`src/rtl/gpu_fb_scanout_pkg.sv`:
```
// Shared widths, defaults and types for the frame-buffer scanout block.
// Widths are sized for 640x480; smaller rasters fit in the same fields.
package gpu_fb_scanout_pkg;
  localparam int WIDTH_BITS   = 10;
  localparam int HEIGHT_BITS  = 9;
  localparam int CHANNEL_BITS = 8;
  localparam int RGB_BITS     = 3 * CHANNEL_BITS;
  localparam int ADDR_BITS    = WIDTH_BITS + HEIGHT_BITS + 1;
  localparam int OFFSETMEM    = 307200;

  typedef enum logic [1:0] {IDLE, REQ, WAIT, CAP} scan_state_t;

  typedef struct packed {
    logic [RGB_BITS-1:0]    rgb;
    logic [WIDTH_BITS-1:0]  x;
    logic [HEIGHT_BITS-1:0] y;
  } pix_t;
endpackage

```
`src/rtl/gpu_pix_fifo.sv`:
```
// Small synchronous FIFO between the SRAM reader and the display timing block.
// A push is accepted when full only if a pop happens on the same edge.
module gpu_pix_fifo #(
  parameter int DEPTH  = 8,
  parameter int DATA_W = 8
) (
  input  logic                     clk,
  input  logic                     n_rst,
  input  logic                     push_i,
  input  logic                     pop_i,
  input  logic [DATA_W-1:0]        wdata_i,
  output logic [DATA_W-1:0]        rdata_o,
  output logic                     full_o,
  output logic                     empty_o,
  output logic [$clog2(DEPTH):0]   count_o
);
  localparam int PW = $clog2(DEPTH);

  logic [DATA_W-1:0] mem_q [DEPTH];
  logic [PW-1:0]     wr_ptr_q, rd_ptr_q;
  logic [PW:0]       count_q;
  logic              do_push, do_pop;

  assign full_o  = (count_q == (PW+1)'(DEPTH));
  assign empty_o = (count_q == '0);
  assign count_o = count_q;
  assign rdata_o = mem_q[rd_ptr_q];
  assign do_pop  = pop_i && !empty_o;
  assign do_push = push_i && (!full_o || do_pop);

  always_ff @(posedge clk) begin
    if (do_push) mem_q[wr_ptr_q] <= wdata_i;
  end

  always_ff @(posedge clk or negedge n_rst) begin
    if (!n_rst) begin
      wr_ptr_q <= '0;
      rd_ptr_q <= '0;
      count_q  <= '0;
    end else begin
      if (do_push) wr_ptr_q <= wr_ptr_q + PW'(1);
      if (do_pop)  rd_ptr_q <= rd_ptr_q + PW'(1);
      case ({do_push, do_pop})
        2'b10:   count_q <= count_q + (PW+1)'(1);
        2'b01:   count_q <= count_q - (PW+1)'(1);
        default: count_q <= count_q;
      endcase
    end
  end
endmodule

```
`src/rtl/gpu_fb_scanout.sv`:
```
// Scans the front half of the double-buffered SRAM in raster order and queues
// {rgb,x,y} pixels; buffer swaps requested by flush_i take effect at the frame wrap.
module gpu_fb_scanout
  import gpu_fb_scanout_pkg::*;
#(
  parameter int WIDTH      = 640,
  parameter int HEIGHT     = 480,
  parameter int BUF1_BASE  = OFFSETMEM,
  parameter int READ_LAT   = 2,
  parameter int FIFO_DEPTH = 8
) (
  input  logic                   clk,
  input  logic                   n_rst,
  input  logic                   enable_i,
  input  logic                   flush_i,
  input  logic [RGB_BITS-1:0]    rgbdata_i,
  output logic                   CE0_o,
  output logic                   CE1_o,
  output logic                   OE_o,
  output logic                   R_W_o,
  output logic                   LB_o,
  output logic                   UB_o,
  output logic                   SEM_o,
  output logic                   ZZ_o,
  output logic [ADDR_BITS-1:0]   addr_o,
  output logic                   pix_valid_o,
  input  logic                   pix_ready_i,
  output logic [RGB_BITS-1:0]    rgb_o,
  output logic [WIDTH_BITS-1:0]  x_o,
  output logic [HEIGHT_BITS-1:0] y_o,
  output logic                   frame_start_o
);
  localparam int CW = $clog2(FIFO_DEPTH) + 1;

  scan_state_t            state_q, state_d;
  logic [WIDTH_BITS-1:0]  x_q, x_d;
  logic [HEIGHT_BITS-1:0] y_q, y_d;
  logic [ADDR_BITS-1:0]   row_base_q, row_base_d;
  logic [ADDR_BITS-1:0]   addr_q, addr_d;
  logic                   front_sel_q, front_sel_d;
  logic                   swap_pend_q, swap_pend_d;
  logic                   rd_en_q, rd_en_d;
  logic [7:0]             wait_cnt_q, wait_cnt_d;
  logic                   push;
  logic                   fifo_full, fifo_empty;
  logic [CW-1:0]          fifo_count, slots_free;
  logic                   in_flight, start_ok;
  pix_t                   push_pix, head_pix;

  // A new read needs a FIFO slot beyond the one the in-flight read will use.
  assign in_flight  = (state_q != IDLE);
  assign slots_free = CW'(FIFO_DEPTH) - fifo_count;
  assign start_ok   = enable_i && !fifo_full && (slots_free > {{(CW-1){1'b0}}, in_flight});

  always_comb begin
    state_d     = state_q;
    x_d         = x_q;
    y_d         = y_q;
    row_base_d  = row_base_q;
    addr_d      = addr_q;
    front_sel_d = front_sel_q;
    swap_pend_d = swap_pend_q | flush_i;
    wait_cnt_d  = wait_cnt_q;
    push        = 1'b0;
    case (state_q)
      IDLE: if (start_ok) state_d = REQ;
      REQ: begin
        wait_cnt_d = '0;
        state_d    = (READ_LAT == 1) ? CAP : WAIT;
      end
      WAIT: begin
        if (wait_cnt_q == 8'(READ_LAT - 2)) state_d = CAP;
        else wait_cnt_d = wait_cnt_q + 8'd1;
      end
      CAP: begin
        push    = 1'b1;
        state_d = start_ok ? REQ : IDLE;
        if (x_q == WIDTH_BITS'(WIDTH - 1)) begin
          x_d = '0;
          if (y_q == HEIGHT_BITS'(HEIGHT - 1)) begin
            y_d        = '0;
            row_base_d = '0;
            // A flush landing on the wrap cycle still swaps at this wrap.
            if (swap_pend_q || flush_i) begin
              front_sel_d = ~front_sel_q;
              swap_pend_d = 1'b0;
            end
          end else begin
            y_d        = y_q + HEIGHT_BITS'(1);
            row_base_d = row_base_q + ADDR_BITS'(WIDTH);
          end
        end else begin
          x_d = x_q + WIDTH_BITS'(1);
        end
      end
      default: state_d = IDLE;
    endcase
    if (state_d == REQ)
      addr_d = row_base_d + ADDR_BITS'(x_d) + (front_sel_d ? ADDR_BITS'(BUF1_BASE) : '0);
    rd_en_d = (state_d != IDLE);
  end

  always_ff @(posedge clk or negedge n_rst) begin
    if (!n_rst) begin
      state_q     <= IDLE;
      x_q         <= '0;
      y_q         <= '0;
      row_base_q  <= '0;
      addr_q      <= '0;
      front_sel_q <= 1'b1;
      swap_pend_q <= 1'b0;
      rd_en_q     <= 1'b0;
      wait_cnt_q  <= '0;
    end else begin
      state_q     <= state_d;
      x_q         <= x_d;
      y_q         <= y_d;
      row_base_q  <= row_base_d;
      addr_q      <= addr_d;
      front_sel_q <= front_sel_d;
      swap_pend_q <= swap_pend_d;
      rd_en_q     <= rd_en_d;
      wait_cnt_q  <= wait_cnt_d;
    end
  end

  assign CE0_o  = ~rd_en_q;
  assign CE1_o  = rd_en_q;
  assign OE_o   = ~rd_en_q;
  assign LB_o   = ~rd_en_q;
  assign UB_o   = ~rd_en_q;
  assign R_W_o  = 1'b1;
  assign SEM_o  = 1'b1;
  assign ZZ_o   = 1'b0;
  assign addr_o = addr_q;

  assign push_pix = '{rgb: rgbdata_i, x: x_q, y: y_q};

  // Output handshake: a pixel transfers on any edge where pix_valid_o && pix_ready_i.
  gpu_pix_fifo #(
    .DEPTH  (FIFO_DEPTH),
    .DATA_W ($bits(pix_t))
  ) u_fifo (
    .clk     (clk),
    .n_rst   (n_rst),
    .push_i  (push),
    .pop_i   (pix_ready_i),
    .wdata_i (push_pix),
    .rdata_o (head_pix),
    .full_o  (fifo_full),
    .empty_o (fifo_empty),
    .count_o (fifo_count)
  );

  assign pix_valid_o   = ~fifo_empty;
  assign rgb_o         = head_pix.rgb;
  assign x_o           = head_pix.x;
  assign y_o           = head_pix.y;
  assign frame_start_o = pix_valid_o && (head_pix.x == '0) && (head_pix.y == '0);
endmodule

```
`config.mk`:
```
export PLATFORM = ihp-sg13g2
export DESIGN_NAME = gpu_fb_scanout
export DESIGN_NICKNAME = d
export VERILOG_FILES = /design/src/rtl/gpu_fb_scanout_pkg.sv /design/src/rtl/gpu_pix_fifo.sv /design/src/rtl/gpu_fb_scanout.sv
export SDC_FILE = /design/constraint.sdc
export NUM_CORES = 1
export LEC_CHECK = 0
export BUFFER_PORTS_ARGS = -buffer_cell sg13g2_buf_4
export CAP_MARGIN = 30
export CORE_ASPECT_RATIO = 1.1
export CORE_MARGIN = 25
export CORE_UTILIZATION = 35
export DETAILED_ROUTE_END_ITERATION = 10
export PLACE_DENSITY_LB_ADDON = 0.15
export SLEW_MARGIN = 30
export SYNTH_ARGS = -nofsm -noshare
export SYNTH_HDL_FRONTEND = slang
export SYNTH_SLANG_ARGS = --single-unit
```
`constraint.sdc`:
```
create_clock -name clk -period 3.22 [get_ports clk]
set_input_delay 0.644 -clock clk [delete_from_list [all_inputs] [get_ports clk]]
set_output_delay 0.644 -clock clk [all_outputs]
set_load 0.01 [all_outputs]
```
After elaboration in Yosys (flattened, before gate mapping)
Memories as Yosys holds them, arrays and structs flattened.
Index checks and enable logic that the tools add are counted.
{"block": "word_totals", "in_bits": 29, "mem_bits_ro": 0, "ram_bits": 344, "wordCells": 85, "mem_count": 1, "reg_bits": 82, "latchBits": 0}
{"block": "op_classes", "shift": 0, "bitwise_logic": 4, "n_lt_le_gt_ge": 1, "n_eq_ne": 10, "n_div": 0, "add_sub_neg": 11, "reduce_logical": 21, "muxes": 25, "mul": 0}
{"memory": "u_fifo.mem_q", "words": 8, "word_bits": 43, "rd": 1, "rd_clocked_by_memory_dff": 0, "wr": 1, "line": "gpu_pix_fifo.sv:19", "text": "logic [DATA_W-1:0] mem_q [DEPTH];"}
{"cell": "2-to-1 mux 20 bit", "n": 3}
{"cell": "adder 20 x 10 -> 20 bit", "n": 1}
{"cell": "adder 20 x 10 -> 20 bit, second input constant", "n": 1}
{"cell": "adder 20 x 19 -> 20 bit", "n": 1}
{"cell": "2-to-1 mux 10 bit", "n": 2}
{"cell": "2-to-1 mux 19 bit", "n": 1}
{"cell": "case mux 8 bit (2 select lines)", "n": 1}
{"cell": "2-to-1 mux 1 bit", "n": 12}
{"cell": "adder 10 x 1 -> 10 bit, second input constant", "n": 1}
{"cell": "== test 10 bit, second input constant", "n": 1}
{"cell": "zero test 10 bit", "n": 1}
{"cell": "adder 9 x 1 -> 9 bit, second input constant", "n": 1}
{"cell": "== test 9 bit, second input constant", "n": 1}
{"cell": "zero test 9 bit", "n": 1}
{"cell": "2-to-1 mux 9 bit", "n": 1}
{"cell": "adder 8 x 1 -> 8 bit, second input constant", "n": 1}
{"cell": "zero test 8 bit", "n": 1}
{"cell": "2-to-1 mux 8 bit", "n": 1}
{"cell": "case mux 2 bit (4 select lines)", "n": 1}
{"cell": "case mux 4 bit (2 select lines)", "n": 1}
{"cell": "nonzero test 2 bit", "n": 4}
{"cell": "adder 3 x 1 -> 3 bit, second input constant", "n": 2}
{"cell": "== test 2 x 1 -> 1 bit, second input constant", "n": 3}
{"cell": "== test 2 bit, second input constant", "n": 3}
{"cell": "other kinds (15)", "n": 26}

Longest topological paths before layout
Gate-level depths: netlist of run 1.
{"block": "depth", "word_depth": 7, "mapped_depth": 19}

Cells and area by module
A second synthesis of run 1 with hierarchy kept.
{"block": "unflattened", "cells_unflattened": 1573, "hier_area_um2": 38446.7}
{"mod": "gpu_pix_fifo", "area_per_inst_um2": 30037.2, "cells_each": 1008, "n_inst": 1}
{"mod": "gpu_fb_scanout", "area_per_inst_um2": 8409.4, "cells_each": 565, "n_inst": 1}

Worst setup path after synthesis of run 1
Ideal clock, no wire load.
{"block": "synth_path", "path_kind": "register to output", "start": "register u_fifo.rd_ptr_q[0]", "end": "output port frame_start_o", "arrival_ns": 1.999, "required_time_ns": 2.576, "setup_slack_ns": 0.577, "path_stages_with_launch": 8, "path_cell_list": "dfrbpq_1 buf_1 buf_1 buf_1 mux4_1 mux2_1 nor4_1 and4_1"}
{"block": "synth_between", "elab_cells_between_ends": 5, "classes_between": "reduce/logical: 4; memory: 1"}
{"item": "from (decl)", "line": "gpu_pix_fifo.sv:20", "text": "logic [PW-1:0] wr_ptr_q, rd_ptr_q;"}
{"item": "from (signal assigned)", "line": "gpu_pix_fifo.sv:42", "text": "if (do_pop) rd_ptr_q <= rd_ptr_q + PW'(1);"}
{"item": "memory (8 x 43 bit)"}
{"item": "via y_o[6]", "line": "gpu_fb_scanout.sv:30", "text": "output logic [HEIGHT_BITS-1:0] y_o,"}
{"item": "zero test 9 bit", "line": "gpu_fb_scanout.sv:159", "text": "assign frame_start_o = pix_valid_o && (head_pix.x == '0) && (head_pix.y == '0);"}
{"item": "logical AND 1 bit", "line": "gpu_fb_scanout.sv:159"}
{"item": "to (decl)", "line": "gpu_fb_scanout.sv:31", "text": "output logic frame_start_o"}
The timed path passes the listed nets, and every way through them passes these cells.

Final worst setup path of run 1
{"block": "layout_path", "start": "register u_fifo.rd_ptr_q[0]", "end": "output port rgb_o[22]"}
{"block": "layout_between", "elab_chain_cells": 1}
{"item": "memory (8 x 43 bit)"}
{"item": "to (decl)", "line": "gpu_fb_scanout.sv:28", "text": "output logic [RGB_BITS-1:0] rgb_o,"}
Every way passes these cells.

==> results of run 1 <==
==> layout make-up <==
cell class,instances,area share [%]
Sequential cell,426,47.8
Multi-Input combinational cell,897,33.1
Clock buffer,66,6.86
Timing Repair Buffer,241,5.99
Tie cell,347,5.77
Inverter,33,0.412
==> worst min-delay path by stage <==
stage                          endpoint  cells past startpoint
finish               u_fifo.wr_ptr_q[1]                      1
global route         u_fifo.wr_ptr_q[1]                      1
CTS                  u_fifo.wr_ptr_q[1]                      1
detailed placement   u_fifo.wr_ptr_q[1]                      1
global placement     u_fifo.wr_ptr_q[1]                      1
floorplan           u_fifo.mem_q[1][14]                      2
==> Yosys cell counts, drive strengths merged, types with 10 or more instances <==
master  number
nand2b      13
nor4        14
nand2       74
mux2       384
o21ai       68
and2        19
xor2        17
nor3        14
a21oi       32
nand3       21
dfrbpq     426
buf        185
xnor2       38
mux4        86
nor2        51
inv         33
a21o        10
==> worst register-to-register path, stage by stage, from the launching register on <==
cell      delay [ps]
dfrbpq_1         250
and4_1           280
nand4_1          310
mux2_1           260
a22oi_1          110
o21ai_1          160
o21ai_1          140
and4_2           230
a21o_2           160
o21ai_1          110
o21ai_1          160
mux2_1           200
mux2_1           110
==> flip-flops by register name, summed over array words and instances, names as in the netlist <==
name and count:
u_fifo.mem_q 344, swap_pend_q 1, u_fifo.rd_ptr_q 3, front_sel_q 1, wait_cnt_q 8, u_fifo.wr_ptr_q 3
addr_o 20, state_q 2, u_fifo.count_o 4, y_q 9, row_base_q 20, CE1_o 1
x_q 10
==> power by group through the flow <==
stage / Clock [mW] / Combinational [mW] / Sequential, mW
4_1_cts: 4.64 / 4.91 / 9.85
3_5_place_dp: 0 / 4.87 / 9.92
2_1_floorplan: 0 / 3.65 / 9.61
3_3_place_gp: 0 / 4.85 / 9.90
5_1_grt: 4.83 / 5.21 / 9.97
6_report: 4.56 / 4.80 / 9.83
==> cell families after synthesis <==
family	share of synthesized area, %
simple gates	6.02
buf+inv	4.91
flops	56.2
xor+xnor	2.15
mux	27.6
compound gates	3.15
other cells	0.0391
==> routing by layer <==
layer	up-vias	global-route usage [%]	part of all wire, %
Metal2	5600	14.3	52
Metal1	6461	-	-
Metal3	94	10.6	48
Metal5	-	0	0
Metal4	0	0	0.63
==> stage by stage <==
stage,setup WS (ps),cells,util (%),hold WS (ps)
after floorplan,577,1888,-,262
after global placement,609,1944,38.5,268
after detailed placement,569,1944,38.5,267
after CTS,178,2010,41.4,280
after global routing,98.4,2010,41.4,291
final,286,2010,41.4,273
==> reports/summary.txt, run 1 <==
Final nets - 2038
Worst path max stage delay - 410 ps
most common cell after layout, fill and taps aside - dfrbpq_1
antenna-violating nets left - 0
RR Endpoint - addr_o[17]
CP Max Fanout - 8
Leak Pwr - 4160 nW
DIE AREA - 0.141 mm^2
internal power - 15.2 mW
CP startpoint - u_fifo.rd_ptr_q[0]
Root Buffer - buf_16
Power, Total - 19.2 mW
max-fanout violation count - 0
top cell type's share of synthesized area - 56.2%
fill cell total of the finished layout - 6113
synthesized area - 0.0372 mm^2
Vias/cell - 6.05
YS warnings - 1
Flop pwr share - 51.2%
Critical Path End - rgb_o[22]
delay-heaviest family, CP - buffers and inverters
Setup Skew - 5.87 ps
Detailed Route Iter0 Violations - 392
Clk pwr share - 23.7%
Cells after Synth - 1543
Num CTS Buffers - 63
wire length on Metal2 - 34700 um
core area - 0.105 mm^2
Metal3 WL - 32100 um
mean post-synth cell area - 24.1 um^2
most frequent cells in the layout - dfrbpq_1, mux2_1, tiehi, buf_1, buf_4
Total Routing Usage GR - 6.14%
hold_buf cts - 0
Comb power frac - 25.0%
period utilization - 91.1%
First-pass DRT Iterations - 4
Rows - 90
Tap Cells - 0
outcome - finished, final reports clean
gr ovfl total - 0
Cell variety after synth - 40
routed wire length - 67200 um
Post-CTS Setup Bufs - 0
die height - 392 um
setup TNS - 0 ps
Area contributors post-synth - dfrbpq_1, mux2_1, mux4_1
I/O Buffers - 98
crit-path most repeated cell - buf_2
cell taking the most area after synthesis - dfrbpq_1
MaxCap Viol Count - 0
CTS tree - built
Diodes inserted - 0
crit end category - output pin
critical path launch point type - flip-flop
Max Buffers Root-to-Sink - 3
worst path required time - 2580 ps
Post-synth top flop - dfrbpq_1
Initial Util - 35.2%
Seq/Total Area, Yosys - 56.2%
endpoints failing setup - 0
Metal4 routed WL - 426 um
fmax - 341 MHz
Crit. path cell count - 7
Peak VDD IR - 8690 uV
fin. max-slew vios - 0
number of I/O pins - 102
Post-DP HPWL - 50000 um
endpoints failing hold - 0
vias in the first global route - 13293
Layout area overhead - 17.4%
Net Sw Power - 3.98 mW
Sw Ratio - 20.7%
Hold Crit Class - flip-flop to flip-flop
post-layout min period - 2930 ps
flop2flop setup slack - 630 ps
Crit Path Class - flip-flop to output pin
Sink Count - 426
flops & latches, synth - 426
Placer Congestion - 0.491
cts repair resizes - 0
multi-input logic area - 0.0145 mm^2
largest net degree at the start of global routing - 9
Power per Cell Area - 440 mW/mm^2
Critical Path AT - 2290 ps
hold_sp - u_fifo.wr_ptr_q[1]
H-tree depth - 3
Rel. slew slack - 71.8%
antenna violations before repair - 0
Buf+Inv Stages, Crit Path - 5
drt wl/cell - 33.4 um
worst reg2reg path startpoint - x_q[0]
Area after DPL - 0.0406 mm^2
RSZ-0062 raised after global routing - false
CTS clock-pin slew for the worst setup and hold paths - 30 ps
worst-path cell chain - buf_2 > buf_2 > buf_2 > buf_1 > mux4_1 > mux2_1 > buf_4
Die W - 361 um
Worst Tran Pin Value - 707 ps
global-route wire length before repair - 101000 um
final instance area - 0.0436 mm^2
share of cells above drive strength 1 - 10.2%
register area - 0.0209 mm^2
clock network latency to the later pin of the worst-skew pair - 290 ps
via count - 12155
worst r2r path cells - 12
slowest CP cell - dfrbpq_1
DRC Markers - 0
Note: power is estimated with default switching activity, not from simulation.
==> run 2, diff against run 1 <==
Settings changed: SYNTH_HIERARCHICAL set to 1.
==> reports/summary.txt, run 2 <==
gr ovfl total - 0 (unchanged)
worst reg2reg path startpoint - x_q[0] (unchanged)
dpl cells - 2016 (was 1944)
routed wire length - 70500 um (was 67200 um)
MaxCap Viol Count - 0 (unchanged)
Power per Cell Area - 435 mW/mm^2 (was 440 mW/mm^2)
clock network latency to the later pin of the worst-skew pair - 290 ps (about the same)
Die W - 366 um (was 361 um)
busiest grt layer - Metal2 (unchanged)
hold_sp - addr_o[13] (was u_fifo.wr_ptr_q[1])
max reg flops - 344 (unchanged)
RSZ-0062 raised after global routing - false (unchanged)
fmax - 343 MHz (was 341 MHz)
CTS tree - built (unchanged)
most common cell in the netlist - dfrbpq_1 (unchanged)
Critical Path AT - 2270 ps (was 2290 ps)
Total Routing Usage GR - 6.28% (was 6.14%)
RR Endpoint - addr_o[17] (unchanged)
top cell type's share of synthesized area - 54.3% (was 56.2%)
Final nets - 2110 (was 2038)
Area contributors post-synth - dfrbpq_1, mux2_1, mux4_1 (unchanged)
antenna violations before repair - 0 (unchanged)
Metal3 usage - 10.6% (about the same)
Placer Congestion - 0.511 (was 0.491)
register bank with the most flops - u_fifo/mem_q (was u_fifo.mem_q)
Peak VDD IR - 17000 uV (was 8690 uV)
drt wl/cell - 33.9 um (was 33.4 um)
Vias/cell - 6.10 (was 6.05)
Leak Pwr - 4300 nW (was 4160 nW)
flops & latches, synth - 426 (unchanged)
Initial Util - 35.4% (was 35.2%)
DIE AREA - 0.146 mm^2 (was 0.141 mm^2)
critical path launch point type - flip-flop (unchanged)
Num CTS Buffers - 63 (unchanged)
flop2flop setup slack - 700 ps (was 630 ps)
worst hold stages - 2 (was 1)
pre-CTS setup slack - 508 ps (was 569 ps)
DRC Markers - 0 (unchanged)
Worst Tran Pin Value - 726 ps (was 707 ps)
hold_buf cts - 0 (unchanged)
Detailed Route Iter0 Violations - 469 (was 392)
Root Buffer - buf_16 (unchanged)
antenna-violating nets left - 0 (unchanged)
Metal2 Usage GRT - 14.9% (was 14.3%)
Finished Layout Cells - 2082 (was 2010)
Hold Crit Class - flip-flop to flip-flop (unchanged)
post-layout min period - 2910 ps (was 2930 ps)
fin. max-slew vios - 0 (unchanged)
Rows - 91 (was 90)
endpoints failing hold - 0 (unchanged)
crit end category - output pin (unchanged)
cts repair resizes - 0 (unchanged)
Seq/Total Area, Yosys - 54.3% (was 56.2%)
I/O Buffers - 98 (unchanged)
number of I/O pins - 102 (unchanged)
max-fanout violation count - 0 (unchanged)
H-tree depth - 3 (unchanged)
die height - 398 um (was 392 um)
GRT Metal4 Usage - 0.00286% (was 0%)
Post-DP HPWL - 51900 um (was 50000 um)
mean post-synth cell area - 24.4 um^2 (was 24.1 um^2)
YS warnings - 4 (was 1)
Sink Count - 426 (unchanged)
Max Buffers Root-to-Sink - 3 (unchanged)
Min-Delay Endpoint - addr_o[13] (was u_fifo.wr_ptr_q[1])
hold slack - 285 ps (was 273 ps)
Cell variety after synth - 43 (was 40)
vias in the first global route - 13836 (was 13293)
largest net degree at the start of global routing - 9 (unchanged)
Power, Total - 19.3 mW (was 19.2 mW)
final instance area - 0.0444 mm^2 (was 0.0436 mm^2)
endpoints failing setup - 0 (unchanged)
fill cell total of the finished layout - 6313 (was 6113)
Setup Skew - 7.31 ps (was 5.87 ps)
worst r2r path cells - 11 (was 12)
most common cell after layout, fill and taps aside - dfrbpq_1 (unchanged)
Diodes inserted - 0 (unchanged)
synthesized area - 0.0384 mm^2 (was 0.0372 mm^2)
Cells after Synth - 1573 (was 1543)
global-route wire length before repair - 106000 um (was 101000 um)
CP Max Fanout - 7 (was 8)
Tap Cells - 0 (unchanged)
Rel. slew slack - 71.0% (was 71.8%)
Layout area overhead - 15.4% (was 17.4%)
period utilization - 90.5% (was 91.1%)
Final Core Density - 40.9% (was 41.4%)
setup TNS - 0 ps (unchanged)
core area - 0.108 mm^2 (was 0.105 mm^2)
First-pass DRT Iterations - 4 (unchanged)
setup ws final - 305 ps (was 286 ps)
Area after DPL - 0.0414 mm^2 (was 0.0406 mm^2)
CTS clock-pin slew for the worst setup and hold paths - 30 ps (about the same)
Post-synth top flop - dfrbpq_1 (unchanged)
Crit Path Class - flip-flop to output pin (unchanged)
top cells by count, synth - dfrbpq_1, mux2_1, mux4_1 (was dfrbpq_1, mux2_1, buf_1)
share of cells above drive strength 1 - 9.80% (was 10.2%)
cell taking the most area after synthesis - dfrbpq_1 (unchanged)
via count - 12705 (was 12155)
Post-CTS Setup Bufs - 0 (unchanged)
worst path required time - 2580 ps (about the same)
outcome - finished, final reports clean (unchanged)
most frequent cells in the layout - dfrbpq_1, mux2_1, tiehi, buf_1, buf_4 (unchanged)
-- run 2: worst max-delay path by stage --
stage	startpoint	endpoint	slack, ps	depth (start not counted)
final	u_fifo/rd_ptr_q[0]	frame_start_o	310	8
after global routing	u_fifo/rd_ptr_q[0]	frame_start_o	50	8
after CTS	u_fifo/rd_ptr_q[0]	frame_start_o	150	8
after detailed placement	u_fifo/rd_ptr_q[0]	frame_start_o	510	8
after global placement	u_fifo/rd_ptr_q[0]	frame_start_o	540	8
after floorplan	x_q[0]	addr_o[13]	1180	14
-- run 2: metal layers --
metal,vias to the layer above,part of all wire [%],wire (um)
Metal5,-,0,0
Metal4,0,0.79,555
Metal3,96,47,32800
Metal2,5873,53,37100
Metal1,6736,-,-
-- run 2: cell families after synthesis --
kind of cell	after synthesis	share of synthesized area, %
other	3	0.0566
buffers and inverters	201	6.44
XOR/XNOR	50	1.89
AND/OR/NAND/NOR	272	6.41
flip-flops	426	54.3
AO/OA/AOI/OAI	134	3.48
multiplexers	487	27.4
-- run 2: power by group --
part	switching, mW	internal [mW]
Combinational	1.92	3.05
Sequential	0.559	9.20
Clock	1.60	2.98
Total	4.07	15.2
-- run 2: layout make-up --
cell class	instances	area, um^2	share of cell area (%)
Clock buffer	66	2990	6.75
Inverter	37	205	0.462
Multi-Input combinational cell	943	15100	34.0
Sequential cell	426	20900	47.0
Tie cell	347	2520	5.68
Timing Repair Buffer	263	2700	6.09
-- run 2: worst max-delay path, stage by stage, from the launching register on --
cell and delay [ps]:
dfrbpq_1 310, buf_1 320, buf_1 320, mux4_1 300, mux2_1 150, nor4_1 180
nand2_1 90, nor2_1 150, buf_4 150
==> run 3, diff against run 2 <==
Settings changed: RECOVER_POWER set to 25.
==> reports/summary.txt, run 3 (synthesized netlist as in run 2, its figures left out) <==
outcome - finished, final reports clean (unchanged)
Worst Tran Pin Value - 735 ps (was 726 ps)
Initial Util - 35.4% (unchanged)
Leak Pwr - 4310 nW (was 4300 nW)
Peak VDD IR - 17000 uV (about the same)
antenna-violating nets left - 0 (unchanged)
Post-CTS Setup Bufs - 0 (unchanged)
slowest CP cell - buf_1 (unchanged)
Crit Path Class - flip-flop to output pin (unchanged)
post-layout min period - 2920 ps (was 2910 ps)
Root Buffer - buf_16 (unchanged)
drt wl/cell - 33.9 um (about the same)
period utilization - 90.5% (about the same)
Diodes inserted - 0 (unchanged)
Setup Skew - 7.69 ps (was 7.31 ps)
vias in the first global route - 13836 (unchanged)
H-tree depth - 3 (unchanged)
register bank with the most flops - u_fifo/mem_q (unchanged)
delay-heaviest family, CP - buffers and inverters (unchanged)
CTS clock-pin slew for the worst setup and hold paths - 30 ps (about the same)
Die W - 366 um (unchanged)
Rel. slew slack - 70.7% (was 71.0%)
busiest grt layer - Metal2 (unchanged)
Worst path max stage delay - 330 ps (was 320 ps)
max-fanout violation count - 0 (unchanged)
cts repair resizes - 0 (unchanged)
core area - 0.108 mm^2 (unchanged)
register area - 0.0209 mm^2 (unchanged)
Max Buffers Root-to-Sink - 3 (unchanged)
DIE AREA - 0.146 mm^2 (unchanged)
antenna violations before repair - 0 (unchanged)
global-route wire length before repair - 106000 um (unchanged)
Post-DP HPWL - 51900 um (unchanged)
Hold Crit Class - flip-flop to flip-flop (unchanged)
First-pass DRT Iterations - 4 (unchanged)
Critical Path AT - 2270 ps (about the same)
Layout area overhead - 15.0% (was 15.4%)
Rows - 91 (unchanged)
fill cell total of the finished layout - 6324 (was 6313)
multi-input logic area - 0.0151 mm^2 (about the same)
GRT Metal4 Usage - 0.00286% (unchanged)
Power per Cell Area - 435 mW/mm^2 (about the same)
Detailed Route Iter0 Violations - 410 (was 469)
Metal2 Usage GRT - 14.9% (unchanged)
worst path required time - 2580 ps (about the same)
Buf+Inv Stages, Crit Path - 5 (was 3)
largest net degree at the start of global routing - 9 (unchanged)
RSZ-0062 raised after global routing - false (unchanged)
crit-path most repeated cell - buf_1 (unchanged)
most frequent cells in the layout - dfrbpq_1, mux2_1, tiehi, buf_1, mux4_1 (was dfrbpq_1, mux2_1, tiehi, buf_1, buf_4)
Tap Cells - 0 (unchanged)
most common cell after layout, fill and taps aside - dfrbpq_1 (unchanged)
die height - 398 um (unchanged)
Metal3 usage - 10.6% (unchanged)
fin. max-slew vios - 0 (unchanged)
worst-path cell chain - buf_1 > buf_1 > buf_1 > buf_1 > mux4_1 > mux2_1 > buf_4 (was buf_1 > buf_1 > mux4_1 > mux2_1 > nor4_1 > nand2_1 > nor2_1 > buf_4)
max reg flops - 344 (unchanged)
CP Max Fanout - 7 (unchanged)
I/O Buffers - 98 (unchanged)
Vias/cell - 6.10 (about the same)
Power, Total - 19.3 mW (about the same)
fmax - 343 MHz (about the same)
MaxCap Viol Count - 0 (unchanged)
clock network latency to the later pin of the worst-skew pair - 290 ps (about the same)
CTS tree - built (unchanged)
setup TNS - 0 ps (unchanged)
routed wire length - 70600 um (was 70500 um)
Final nets - 2110 (unchanged)
share of cells above drive strength 1 - 8.36% (was 9.80%)
endpoints failing setup - 0 (unchanged)
DRC Markers - 0 (unchanged)
crit end category - output pin (unchanged)
critical path launch point type - flip-flop (unchanged)
via count - 12698 (was 12705)
Placer Congestion - 0.511 (unchanged)
Sink Count - 426 (unchanged)
Total Routing Usage GR - 6.28% (unchanged)
hold_buf cts - 0 (unchanged)
gr ovfl total - 0 (unchanged)
number of I/O pins - 102 (unchanged)
Num CTS Buffers - 63 (unchanged)
endpoints failing hold - 0 (unchanged)
flop2flop setup slack - 440 ps (was 700 ps)
-- run 3: routing by layer --
metal | up-vias | wire length, um
Metal1 | 6735 | -
Metal2 | 5876 | 37200
Metal3 | 87 | 32900
Metal4 | 0 | 469
Metal5 | - | 0
-- run 3: cell type report --
cell class,instances,area share (%)
clock buffers,66,6.77
flip-flops and latches,426,47.2
tie cells,347,5.69
multi-input cells,943,34.1
repair buffers,263,5.83
inverters,37,0.464
-- run 3: worst min-delay path, delay by kind of cell (launching register included) --
kind / cells / cell delay (ps)
AND/OR/NAND/NOR: 1 / 40
flip-flops: 1 / 170
AO/OA/AOI/OAI: 1 / 40
-- run 3: where the power goes --
part / switching (mW) / internal [mW]
logic: 1.92 / 3.01
registers: 0.556 / 9.20
clock network: 1.60 / 2.98
-- run 3: path summary, 6_finish.rpt --
check                                 to  depth (start not counted)          startpoint
hold / removal                addr_o[13]                          2          addr_o[13]
hold reg to reg               addr_o[13]                          2          addr_o[13]
min in group asynchronous  row_base_q[8]                          1               n_rst
max in group asynchronous  wait_cnt_q[4]                          4               n_rst
setup reg to reg              addr_o[17]                         11              x_q[0]
setup / recovery               rgb_o[16]                          7  u_fifo/rd_ptr_q[0]
-- run 3: through the flow --
step	hold slack (ps)	worst slack (ps)	area (um^2)	cells	utilization (%)
floorplan	268	1180	40900	1917	-
global placement	277	536	41400	2016	38.1
detailed placement	280	508	41400	2016	38.1
CTS	286	151	44400	2082	40.9
global route	288	50.7	44200	2082	40.8
finish	278	305	44200	2082	40.8
